### src/rtl/ddcq_pkg.sv
// Shared defaults, octant encoding and fixed-point helpers for the DDC NCO mixer.
package ddcq_pkg;

  localparam int unsigned DATA_W_DEF  = 12;
  localparam int unsigned PHASE_W_DEF = 24;
  localparam int unsigned LUT_AW_DEF  = 9;
  localparam int unsigned LUT_DW_DEF  = 8;

  typedef enum logic [2:0] {
    OCT0, OCT1, OCT2, OCT3, OCT4, OCT5, OCT6, OCT7
  } oct_e;

  // floor(x / 2^sh + 1/2) on a sign-extended value
  function automatic logic signed [31:0] round_half_up(input logic signed [31:0] x,
                                                       input int unsigned     sh);
    return (x + (32'sd1 <<< (sh - 32'd1))) >>> sh;
  endfunction

  function automatic logic clips(input logic signed [31:0] x, input int unsigned w);
    logic signed [31:0] hi;
    logic signed [31:0] lo;
    hi = (32'sd1 <<< (w - 32'd1)) - 32'sd1;
    lo = -(32'sd1 <<< (w - 32'd1));
    return (x > hi) || (x < lo);
  endfunction

  function automatic logic signed [31:0] saturate(input logic signed [31:0] x,
                                                  input int unsigned     w);
    logic signed [31:0] hi;
    logic signed [31:0] lo;
    hi = (32'sd1 <<< (w - 32'd1)) - 32'sd1;
    lo = -(32'sd1 <<< (w - 32'd1));
    if (x > hi)      return hi;
    else if (x < lo) return lo;
    else             return x;
  endfunction

endpackage

### src/rtl/ddcq_sincos_lut.sv
// Eighth-wave cos/sin ROM over [0, pi/4), sampled at bin centres, scaled so 2^LUT_DW-1 ~ 1.0.
module ddcq_sincos_lut
  import ddcq_pkg::*;
#(
  parameter int unsigned LUT_AW = LUT_AW_DEF,
  parameter int unsigned LUT_DW = LUT_DW_DEF
) (
  input  logic [LUT_AW-1:0] addr_i,
  output logic [LUT_DW-1:0] cos_o,
  output logic [LUT_DW-1:0] sin_o
);

  localparam int unsigned DEPTH   = 1 << LUT_AW;
  localparam longint      ONE_Q30 = 64'sd1073741824;
  localparam longint      PI_Q30  = 64'sd3373259426;
  localparam longint      SCALE   = longint'((1 << LUT_DW) - 1);

  // Elaboration-time Taylor series in Q30; angle = (idx + 0.5) * (pi/4) / DEPTH
  function automatic logic [LUT_DW-1:0] tab_val(input longint idx, input logic want_sin);
    longint x;
    longint t;
    longint s;
    x = ((2 * idx + 1) * PI_Q30) >>> (LUT_AW + 3);
    if (want_sin) begin
      t = x;
      s = x;
    end else begin
      t = ONE_Q30;
      s = ONE_Q30;
    end
    for (int unsigned n = 1; n <= 8; n++) begin
      t = (t * x) / ONE_Q30;
      t = (t * x) / ONE_Q30;
      t = -t / (want_sin ? longint'(2 * n * (2 * n + 1)) : longint'((2 * n - 1) * 2 * n));
      s = s + t;
    end
    return LUT_DW'((s * SCALE + ONE_Q30 / 2) / ONE_Q30);
  endfunction

  logic [LUT_DW-1:0] cos_tab [DEPTH];
  logic [LUT_DW-1:0] sin_tab [DEPTH];

  for (genvar g = 0; g < DEPTH; g++) begin : g_tab
    localparam logic [LUT_DW-1:0] CV = tab_val(longint'(g), 1'b0);
    localparam logic [LUT_DW-1:0] SV = tab_val(longint'(g), 1'b1);
    assign cos_tab[g] = CV;
    assign sin_tab[g] = SV;
  end

  always_comb begin
    cos_o = cos_tab[addr_i];
    sin_o = sin_tab[addr_i];
  end

endmodule

### src/rtl/ddcq_nco_mixer.sv
// RX quadrature mixer: x * e^(-j*theta) from a folded eighth-wave NCO, 3-cycle latency.
// Optional phase dither via `define DDCQ_PHASE_DITHER_EN.
module ddcq_nco_mixer
  import ddcq_pkg::*;
#(
  parameter int unsigned DATA_W  = DATA_W_DEF,
  parameter int unsigned PHASE_W = PHASE_W_DEF,
  parameter int unsigned LUT_AW  = LUT_AW_DEF,
  parameter int unsigned LUT_DW  = LUT_DW_DEF
) (
  input  logic                     clk,
  input  logic                     rst_n,
  input  logic [PHASE_W-1:0]       phase_inc,
  input  logic [PHASE_W-1:0]       phase_ofs,
  input  logic                     sync_clr,
  input  logic                     in_valid,
  input  logic signed [DATA_W-1:0] in_i,
  input  logic signed [DATA_W-1:0] in_q,
  output logic                     out_valid,
  output logic signed [DATA_W-1:0] out_i,
  output logic signed [DATA_W-1:0] out_q,
  output logic                     sat
);

  localparam int unsigned TW = 3 + LUT_AW;
  localparam int unsigned CW = LUT_DW + 1;
  localparam int unsigned PW = DATA_W + LUT_DW + 1;
  localparam int unsigned SW = PW + 1;

  logic [PHASE_W-1:0]       acc_q, acc_d;
  logic [TW-1:0]            theta_top;
  oct_e                     oct;
  logic [LUT_AW-1:0]        lut_addr;
  logic [LUT_DW-1:0]        lut_c, lut_s;
  logic signed [CW-1:0]     cmag, smag;
  logic signed [CW-1:0]     cos_d, sin_d, cos_q, sin_q;
  logic signed [DATA_W-1:0] i0_q, q0_q;
  logic                     v0_q, v1_q;
  logic signed [PW-1:0]     pic_d, pqs_d, pqc_d, pis_d;
  logic signed [PW-1:0]     pic_q, pqs_q, pqc_q, pis_q;
  logic signed [SW-1:0]     ii, qi;
  logic signed [31:0]       ri, rq;
  logic signed [DATA_W-1:0] out_i_d, out_q_d, out_i_q, out_q_q;
  logic                     sat_d, sat_q, out_valid_q;

  always_comb begin
    acc_d = acc_q;
    if (sync_clr)      acc_d = in_valid ? phase_ofs + phase_inc : phase_ofs;
    else if (in_valid) acc_d = acc_q + phase_inc;
  end

`ifdef DDCQ_PHASE_DITHER_EN
  localparam int unsigned DITH_W = PHASE_W - TW;
  logic [14:0]        lfsr_q, lfsr_d;
  logic [PHASE_W-1:0] theta_dith;

  always_comb begin
    lfsr_d = lfsr_q;
    if (in_valid) lfsr_d = {lfsr_q[13:0], lfsr_q[14] ^ lfsr_q[13]};
    theta_dith = (sync_clr ? phase_ofs : acc_q) + PHASE_W'(lfsr_q[DITH_W-1:0]);
    theta_top  = theta_dith[PHASE_W-1 -: TW];
  end

  always_ff @(posedge clk or negedge rst_n) begin
    if (!rst_n) lfsr_q <= 15'h0001;
    else        lfsr_q <= lfsr_d;
  end
`else
  always_comb begin
    theta_top = sync_clr ? phase_ofs[PHASE_W-1 -: TW] : acc_q[PHASE_W-1 -: TW];
  end
`endif

  // Lookup and fold run off the pre-update phase ahead of the first register,
  // so capture/lookup share one stage and multiply/combine keep the other two.
  ddcq_sincos_lut #(
    .LUT_AW (LUT_AW),
    .LUT_DW (LUT_DW)
  ) u_lut (
    .addr_i (lut_addr),
    .cos_o  (lut_c),
    .sin_o  (lut_s)
  );

  always_comb begin
    lut_addr = theta_top[LUT_AW-1:0] ^ {LUT_AW{theta_top[LUT_AW]}};
    oct      = oct_e'(theta_top[TW-1 -: 3]);
    cmag     = $signed({1'b0, lut_c});
    smag     = $signed({1'b0, lut_s});
    cos_d    = cmag;
    sin_d    = smag;
    case (oct)
      OCT0:    begin cos_d =  cmag; sin_d =  smag; end
      OCT1:    begin cos_d =  smag; sin_d =  cmag; end
      OCT2:    begin cos_d = -smag; sin_d =  cmag; end
      OCT3:    begin cos_d = -cmag; sin_d =  smag; end
      OCT4:    begin cos_d = -cmag; sin_d = -smag; end
      OCT5:    begin cos_d = -smag; sin_d = -cmag; end
      OCT6:    begin cos_d =  smag; sin_d = -cmag; end
      OCT7:    begin cos_d =  cmag; sin_d = -smag; end
      default: begin cos_d =  cmag; sin_d =  smag; end
    endcase
  end

  always_comb begin
    pic_d = PW'(i0_q) * PW'(cos_q);
    pqs_d = PW'(q0_q) * PW'(sin_q);
    pqc_d = PW'(q0_q) * PW'(cos_q);
    pis_d = PW'(i0_q) * PW'(sin_q);
  end

  always_comb begin
    ii      = SW'(pic_q) + SW'(pqs_q);
    qi      = SW'(pqc_q) - SW'(pis_q);
    ri      = round_half_up(32'(ii), LUT_DW);
    rq      = round_half_up(32'(qi), LUT_DW);
    out_i_d = DATA_W'(saturate(ri, DATA_W));
    out_q_d = DATA_W'(saturate(rq, DATA_W));
    sat_d   = v1_q && (clips(ri, DATA_W) || clips(rq, DATA_W));
  end

  always_ff @(posedge clk or negedge rst_n) begin
    if (!rst_n) begin
      acc_q       <= '0;
      v0_q        <= 1'b0;
      v1_q        <= 1'b0;
      i0_q        <= '0;
      q0_q        <= '0;
      cos_q       <= '0;
      sin_q       <= '0;
      pic_q       <= '0;
      pqs_q       <= '0;
      pqc_q       <= '0;
      pis_q       <= '0;
      out_valid_q <= 1'b0;
      out_i_q     <= '0;
      out_q_q     <= '0;
      sat_q       <= 1'b0;
    end else begin
      acc_q       <= acc_d;
      v0_q        <= in_valid;
      v1_q        <= v0_q;
      out_valid_q <= v1_q;
      sat_q       <= sat_d;
      if (in_valid) begin
        i0_q  <= in_i;
        q0_q  <= in_q;
        cos_q <= cos_d;
        sin_q <= sin_d;
      end
      if (v0_q) begin
        pic_q <= pic_d;
        pqs_q <= pqs_d;
        pqc_q <= pqc_d;
        pis_q <= pis_d;
      end
      if (v1_q) begin
        out_i_q <= out_i_d;
        out_q_q <= out_q_d;
      end
    end
  end

  always_comb begin
    out_valid = out_valid_q;
    out_i     = out_i_q;
    out_q     = out_q_q;
    sat       = sat_q;
  end

endmodule

### config.mk
export PLATFORM = asap7
export DESIGN_NAME = ddcq_nco_mixer
export DESIGN_NICKNAME = d
export VERILOG_FILES = /design/src/rtl/ddcq_pkg.sv /design/src/rtl/ddcq_sincos_lut.sv /design/src/rtl/ddcq_nco_mixer.sv
export SDC_FILE = /design/constraint.sdc
export NUM_CORES = 2
export LEC_CHECK = 0
export ABC_AREA = 0
export BUFFER_PORTS_ARGS = -buffer_cell BUFx2_ASAP7_75t_R
export CORE_MARGIN = 0.75
export CORE_UTILIZATION = 41
export CORNER = TC
export DETAILED_ROUTE_END_ITERATION = 7
export GPL_TIMING_DRIVEN = 0
export PLACE_DENSITY_LB_ADDON = 0.2
export SLEW_MARGIN = 20
export SYNTH_ARGS = -nofsm -noshare
export SYNTH_HDL_FRONTEND = slang
export SYNTH_SLANG_ARGS = --single-unit
### constraint.sdc
# times in ps, capacitances in fF
create_clock -name clk -period 2920 [get_ports clk]
set_input_delay 438 -clock clk [delete_from_list [all_inputs] [get_ports clk]]
set_output_delay 438 -clock clk [all_outputs]
set_load 2 [all_outputs]
# Word-level counts from Yosys, hierarchy flattened
# Memory sizes are Yosys's and may differ from the RTL's.
# Cells that the tools add are included.
op_classes:
  shifts: 0
  muxes: 14
  eq_ne: 7
  n_mul: 4
  div: 0
  reduce_logical: 14
  bitwise_logic: 2
  add_sub_neg: 8
  n_lt_le_gt_ge: 5
op_table:
  columns: ["cell", "count"]
  rows:
  - ["$mul A12 B9 Y21", 4]
  - ["$mux W24", 3]
  - ["$pmux W9 S4", 2]
  - ["$mux W12", 5]
  - ["$add A24 B24 Y24", 2]
  - ["$add A22 B9 Y23 const B", 2]
  - ["$mux W8", 4]
  - ["$gt A15 B12 Y1 const B", 2]
  - ["$lt A15 B12 Y1 const B", 2]
  - ["$add A21 B21 Y22", 1]
  - ["$sub A21 B21 Y22", 1]
  - ["$neg A8 Y9", 2]
  - ["$reduce_or A2 Y1", 8]
  - ["$eq A3 B3 Y1 const B", 4]
  - ["$ge A10 B10 Y1 const B", 1]
  - ["$not A9 Y10", 1]
  - ["$xor A9 B9 Y9", 1]
  - ["$eq A3 B2 Y1 const B", 2]
  - ["$eq A3 B1 Y1 const B", 1]
  - ["$logic_not A3 Y1", 1]
  - ["$logic_or A1 B1 Y1", 3]
  - ["$reduce_bool A2 Y1", 1]
  - ["$logic_and A1 B1 Y1", 1]
totals:
  register_bits: 178
  latch_bits: 0
  input_bits: 76
  mem_bits_rw: 0
  romBits: 8192
  mem_count: 2
memory_table:
  columns: ["memory", "depth", "word_bits", "read_ports", "rd_ports_with_merged_regs", "write_ports", "line", "text"]
  rows:
  - ["(name not given)", 512, 8, 1, 0, 0, "ddcq_sincos_lut.sv:52", "sin_o = sin_tab[addr_i];"]
  - ["(name not given)", 512, 8, 1, 0, 0, "ddcq_sincos_lut.sv:51", "cos_o = cos_tab[addr_i];"]

# Longest topological paths before layout
depth:
  depth_word: 8
  ltp_mapped: 28

# By module
# From an unflattened synthesis, not the netlist that was laid out.
unflattened:
  hier_cells: 4244
  area_unflattened_um2: 493.752
by_module_without_submodules:
  columns: ["mod", "cells_per_inst", "area_each_um2", "seq_area_each_um2", "n_inst"]
  rows:
  - ["ddcq_nco_mixer", 3722, 442.488, 67.476, 1]
  - ["ddcq_sincos_lut", 522, 51.263, 0.000, 1]

# Worst setup path before layout
# No wires, ideal clock.
synth_timing:
  path_kind: "register to register"
  start: "reg sin_q[0]"
  end: "reg pqs_q[20]"
  setup_time_ps: 28.4
  arrival_time_ps: 953.3
  required_ps: 2891.6
  setup_slack_ps: 1938.3
  stages_incl_launch_ff: 27
  cell_sequence: "DFFASRHQNx1 > BUFx2 > BUFx2 > BUFx2 > BUFx2 > NOR2x1 > FAx1 > INVx1 > FAx1 > XOR2x2 > FAx1 > OR3x1 > AND2x2 > FAx1 > FAx1 > AND2x2 > AO221x1 > AO33x2 > AO22x1 > OA211x2 > AO221x1 > OA211x2 > OR3x1 > AO32x1 > NAND2x1 > AOI21x1 > OAI22x1"
synth_between:
  elab_chain_len: 1
synth_lines:
  columns: ["item", "line", "text"]
  rows:
  - ["start, declared", "ddcq_nco_mixer.sv:36", "logic signed [CW-1:0] cos_d, sin_d, cos_q, sin_q;"]
  - ["start signal, assigned", "ddcq_nco_mixer.sv:149", "sin_q <= sin_d;"]
  - ["$mul A12 B9 Y21", "ddcq_nco_mixer.sv:107", "pqs_d = PW'(q0_q) * PW'(sin_q);"]
  - ["end signal, assigned", "ddcq_nco_mixer.sv:153", "pqs_q <= pqs_d;"]
  - ["end, declared", "ddcq_nco_mixer.sv:40", "logic signed [PW-1:0] pic_q, pqs_q, pqc_q, pis_q;"]
# No other way between the ends.
# A chain may end at the register's enable or synchronous reset.

# Worst setup path after layout
layout_timing:
  start: "reg sin_q[8]"
  end: "reg pqs_q[20]"
# The elaborated chain is that of the path after synthesis.

==> results.sh <==
export IMPL_outcome="completed"
export IMPL_final_common_cell="INVx1"
export IMPL_area_growth_pct=6.452
export IMPL_gp_congestion=0.6522
export IMPL_grt_pass1_wl_um=19990
export IMPL_cp_arrival_ps=1203
export IMPL_startpoint_type="register"
export IMPL_cts_tree="done"
export IMPL_cts_buffers_inserted=17
export IMPL_vias=37688
export IMPL_cp_num_cells=24
export IMPL_post_cts_resized=0
export IMPL_start_util=0.4122
export IMPL_crit_required_ps=2989
export IMPL_crit_path_end_kind="register"
export IMPL_r2r_slack_ps=1786
export IMPL_htree_levels=4
export IMPL_ioPinCount=102
export IMPL_rsz0062_at_grt="false"
export IMPL_synth_async_reset_ratio=1.000
export IMPL_postSynthCellCount=4224
export IMPL_rows=128
export IMPL_final_cell_mix="INVx1, NOR2x1, BUFx2"
export IMPL_max_slew_margin=0.2771
export IMPL_drive_gt1_frac=0.3660
export IMPL_netlist_area_leader_share=0.1364
export IMPL_cts_setup_buffers=0
export IMPL_r2r_cells=24
export IMPL_clkLatencyLatePin_ps=100
export IMPL_die_y_um=36.23
export IMPL_fmax_mhz=881.6
export IMPL_vias_per_cell=7.792
export IMPL_synth_seq_cells=178
export IMPL_finalCritPeriodShare=0.3885
export IMPL_path_buf_inv=6
export IMPL_dieArea_mm2=0.001313
export IMPL_grt_usage=0.1240
export IMPL_antennaDiodeCount=0
export IMPL_worst_setup_path_type="register to register"
export IMPL_grt_overflow=0
export IMPL_multi_input_area_um2=377.9
export IMPL_ys_warn_count=1
export IMPL_ys_top_cells_by_area="DFFASRHQNx1, FAx1, XNOR2x2"
export IMPL_clk_pin_slew_ps=15
export IMPL_hp_class="register to register"
export IMPL_fin_tns_setup_ps=0
export IMPL_yosysSeqAreaShare=0.1364
export IMPL_drtPass1Iterations=4
export IMPL_regToRegEndpoint="pqs_q[20]"
export IMPL_hold_path_end="pis_q[0]"
export IMPL_syn_avg_cell_area_um2=0.1171
export IMPL_drt_initial_drc_count=954
export IMPL_worstHoldStart="pis_q[0]"
export IMPL_r2r_start="sin_q[8]"
export IMPL_critPathMaxStageDelay_ps=127
export IMPL_fin_skew_ps=13.50
export IMPL_coreArea_mm2=0.001200
export IMPL_hpwl_um=10960
export IMPL_grt_max_degree=76
export IMPL_root_buffer="BUFx8"
export IMPL_cp_max_fo=10
export IMPL_cts_max_path_buffers=2
export IMPL_synth_top_area_cell="DFFASRHQNx1"
export IMPL_path_cells="INVx1, BUFx2, BUFx2, AND2x2, FAx1, INVx1, FAx1, INVx1, FAx1, INVx1, FAx1, FAx1, AND2x2, AO221x1, AO33x2, AO22x1, OA211x2, AO221x1, OA211x2, OR3x1, AO32x1, NAND2x1, AOI21x1, OAI22x1"
export IMPL_wl_per_cell_um=2.802
export IMPL_setup_viol=0
export IMPL_drv_slew=0
export IMPL_holdPathStages=1
export IMPL_min_period_ps=1134
export IMPL_regArea_um2=67.48
export IMPL_netlist_area_um2=494.6
export IMPL_fp_dieW_um=36.23
export IMPL_clock_sinks=178
export IMPL_finalNetCount=4903
export IMPL_ant_nets=0
export IMPL_drc=0
export IMPL_numPortBuffers=81
export IMPL_synth_cell_types=52
export IMPL_crit_path_top_delay_cell="FAx1"
export IMPL_finalHoldViolations=0
export IMPL_cap_violations=0
export IMPL_grt_pass1_vias=33756
export IMPL_path_common_cell="FAx1"
export IMPL_fill_cells=6473
export IMPL_ctsHoldBuffers=0
export IMPL_synth_top_flop_cell="DFFASRHQNx1"
export IMPL_routed_wl_um=13550
export IMPL_cp_top_family="adder cells"
export IMPL_tightest_slew_ps=231.3
through the flow:
stage	cell area [um^2]	setup slack (ps)	hold slack, ps	utilization	cells
6_report	526.6	1786	57.83	0.4388	4837
5_1_grt	526.6	1753	58.91	0.4388	4837
4_1_cts	526.6	1812	57.15	0.4388	4837
3_5_place_dp	518.6	1790	56.47	0.4322	4805
3_3_place_gp	517.6	1783	56.86	0.4314	4803
2_1_floorplan	502.4	1938	53.56	-	4401
worst register-to-register path: stages, from the launching register on:
cell and delay, ps:
DFFASRHQNx1 96, INVx1 61, BUFx2 48, BUFx2 42, AND2x2 33, FAx1 43
INVx1 20, FAx1 43, INVx1 20, FAx1 39, INVx1 19, FAx1 119
FAx1 127, AND2x2 46, AO221x1 41, AO33x2 44, AO22x1 42, OA211x2 41
AO221x1 38, OA211x2 35, OR3x1 36, AO32x1 41, NAND2x1 20, AOI21x1 14
OAI22x1 15
kinds of logic after synthesis:
family	count (synthesis)	synth area share
other	1	0.00008843
adders and majority gates	434	0.1629
buffers and inverters	931	0.09957
xor gates and xnor gates	463	0.1502
and+or+nand+nor	1274	0.2296
AOI/OAI and AO/OA	943	0.2212
DFF	178	0.1364
cell usage after synthesis (7+ instances only):
master	count
DFFASRHQNx1	178
BUFx3	18
AO211x2	9
OA22x2	25
OA21x2	140
NAND2x1	203
OR2x2	137
XNOR2x2	318
AOI211x1	15
AND2x2	230
AO21x1	310
OR3x1	73
NOR2x1	477
AO221x1	69
AO31x2	16
AOI21x1	52
OA211x2	108
MAJx2	110
AO32x1	36
AND3x1	77
BUFx2	245
OR4x1	28
NOR3x1	7
AO22x1	35
AOI22x1	13
FAx1	324
XOR2x2	142
OA31x2	18
OAI22x1	11
AND4x1	27
INVx1	663
OAI21x1	70
layout make-up:
type,instances,area share
plain buffers,268,0.03846
well taps,321,0.01778
clock inverters,10,0.003600
tie cells,178,0.01479
multi-input cells,3114,0.7176
inverters,663,0.05507
clock buffers,22,0.01146
flip-flops and latches,178,0.1281
repair buffers,83,0.01307
how the worst max path moves through the flow:
stage / slack [ps] / from / end
5_1_grt: 1753 / sin_q[8] / pqs_q[20]
3_5_place_dp: 1790 / sin_q[8] / pqs_q[20]
4_1_cts: 1812 / sin_q[8] / pqs_q[20]
2_1_floorplan: 1938 / sin_q[0] / pqs_q[20]
3_3_place_gp: 1783 / sin_q[8] / pqs_q[20]
6_report: 1786 / sin_q[8] / pqs_q[20]
routing by layer:
layer	global-route usage	wire length (um)	vias to the layer above
M5	0.02624	394	12
M3	0.2643	6916	2486
M2	0.2774	4772	21588
M1	-	-	13330
M7	0	0	-
M4	0.03322	1461	270
M6	0	7	2
state kept, by name, indices dropped and copies added, names as in the netlist, 12 cells and up:
name and flops:
pqs_q 21, out_i 12, pis_q 21, i0_q 12, pic_q 21, pqc_q 21, out_q 12, acc_q 24
q0_q 12
Power is left out: the tool's default activity adds up to more than one toggle a clock period on the data nets, which glitch-free logic cannot reach.
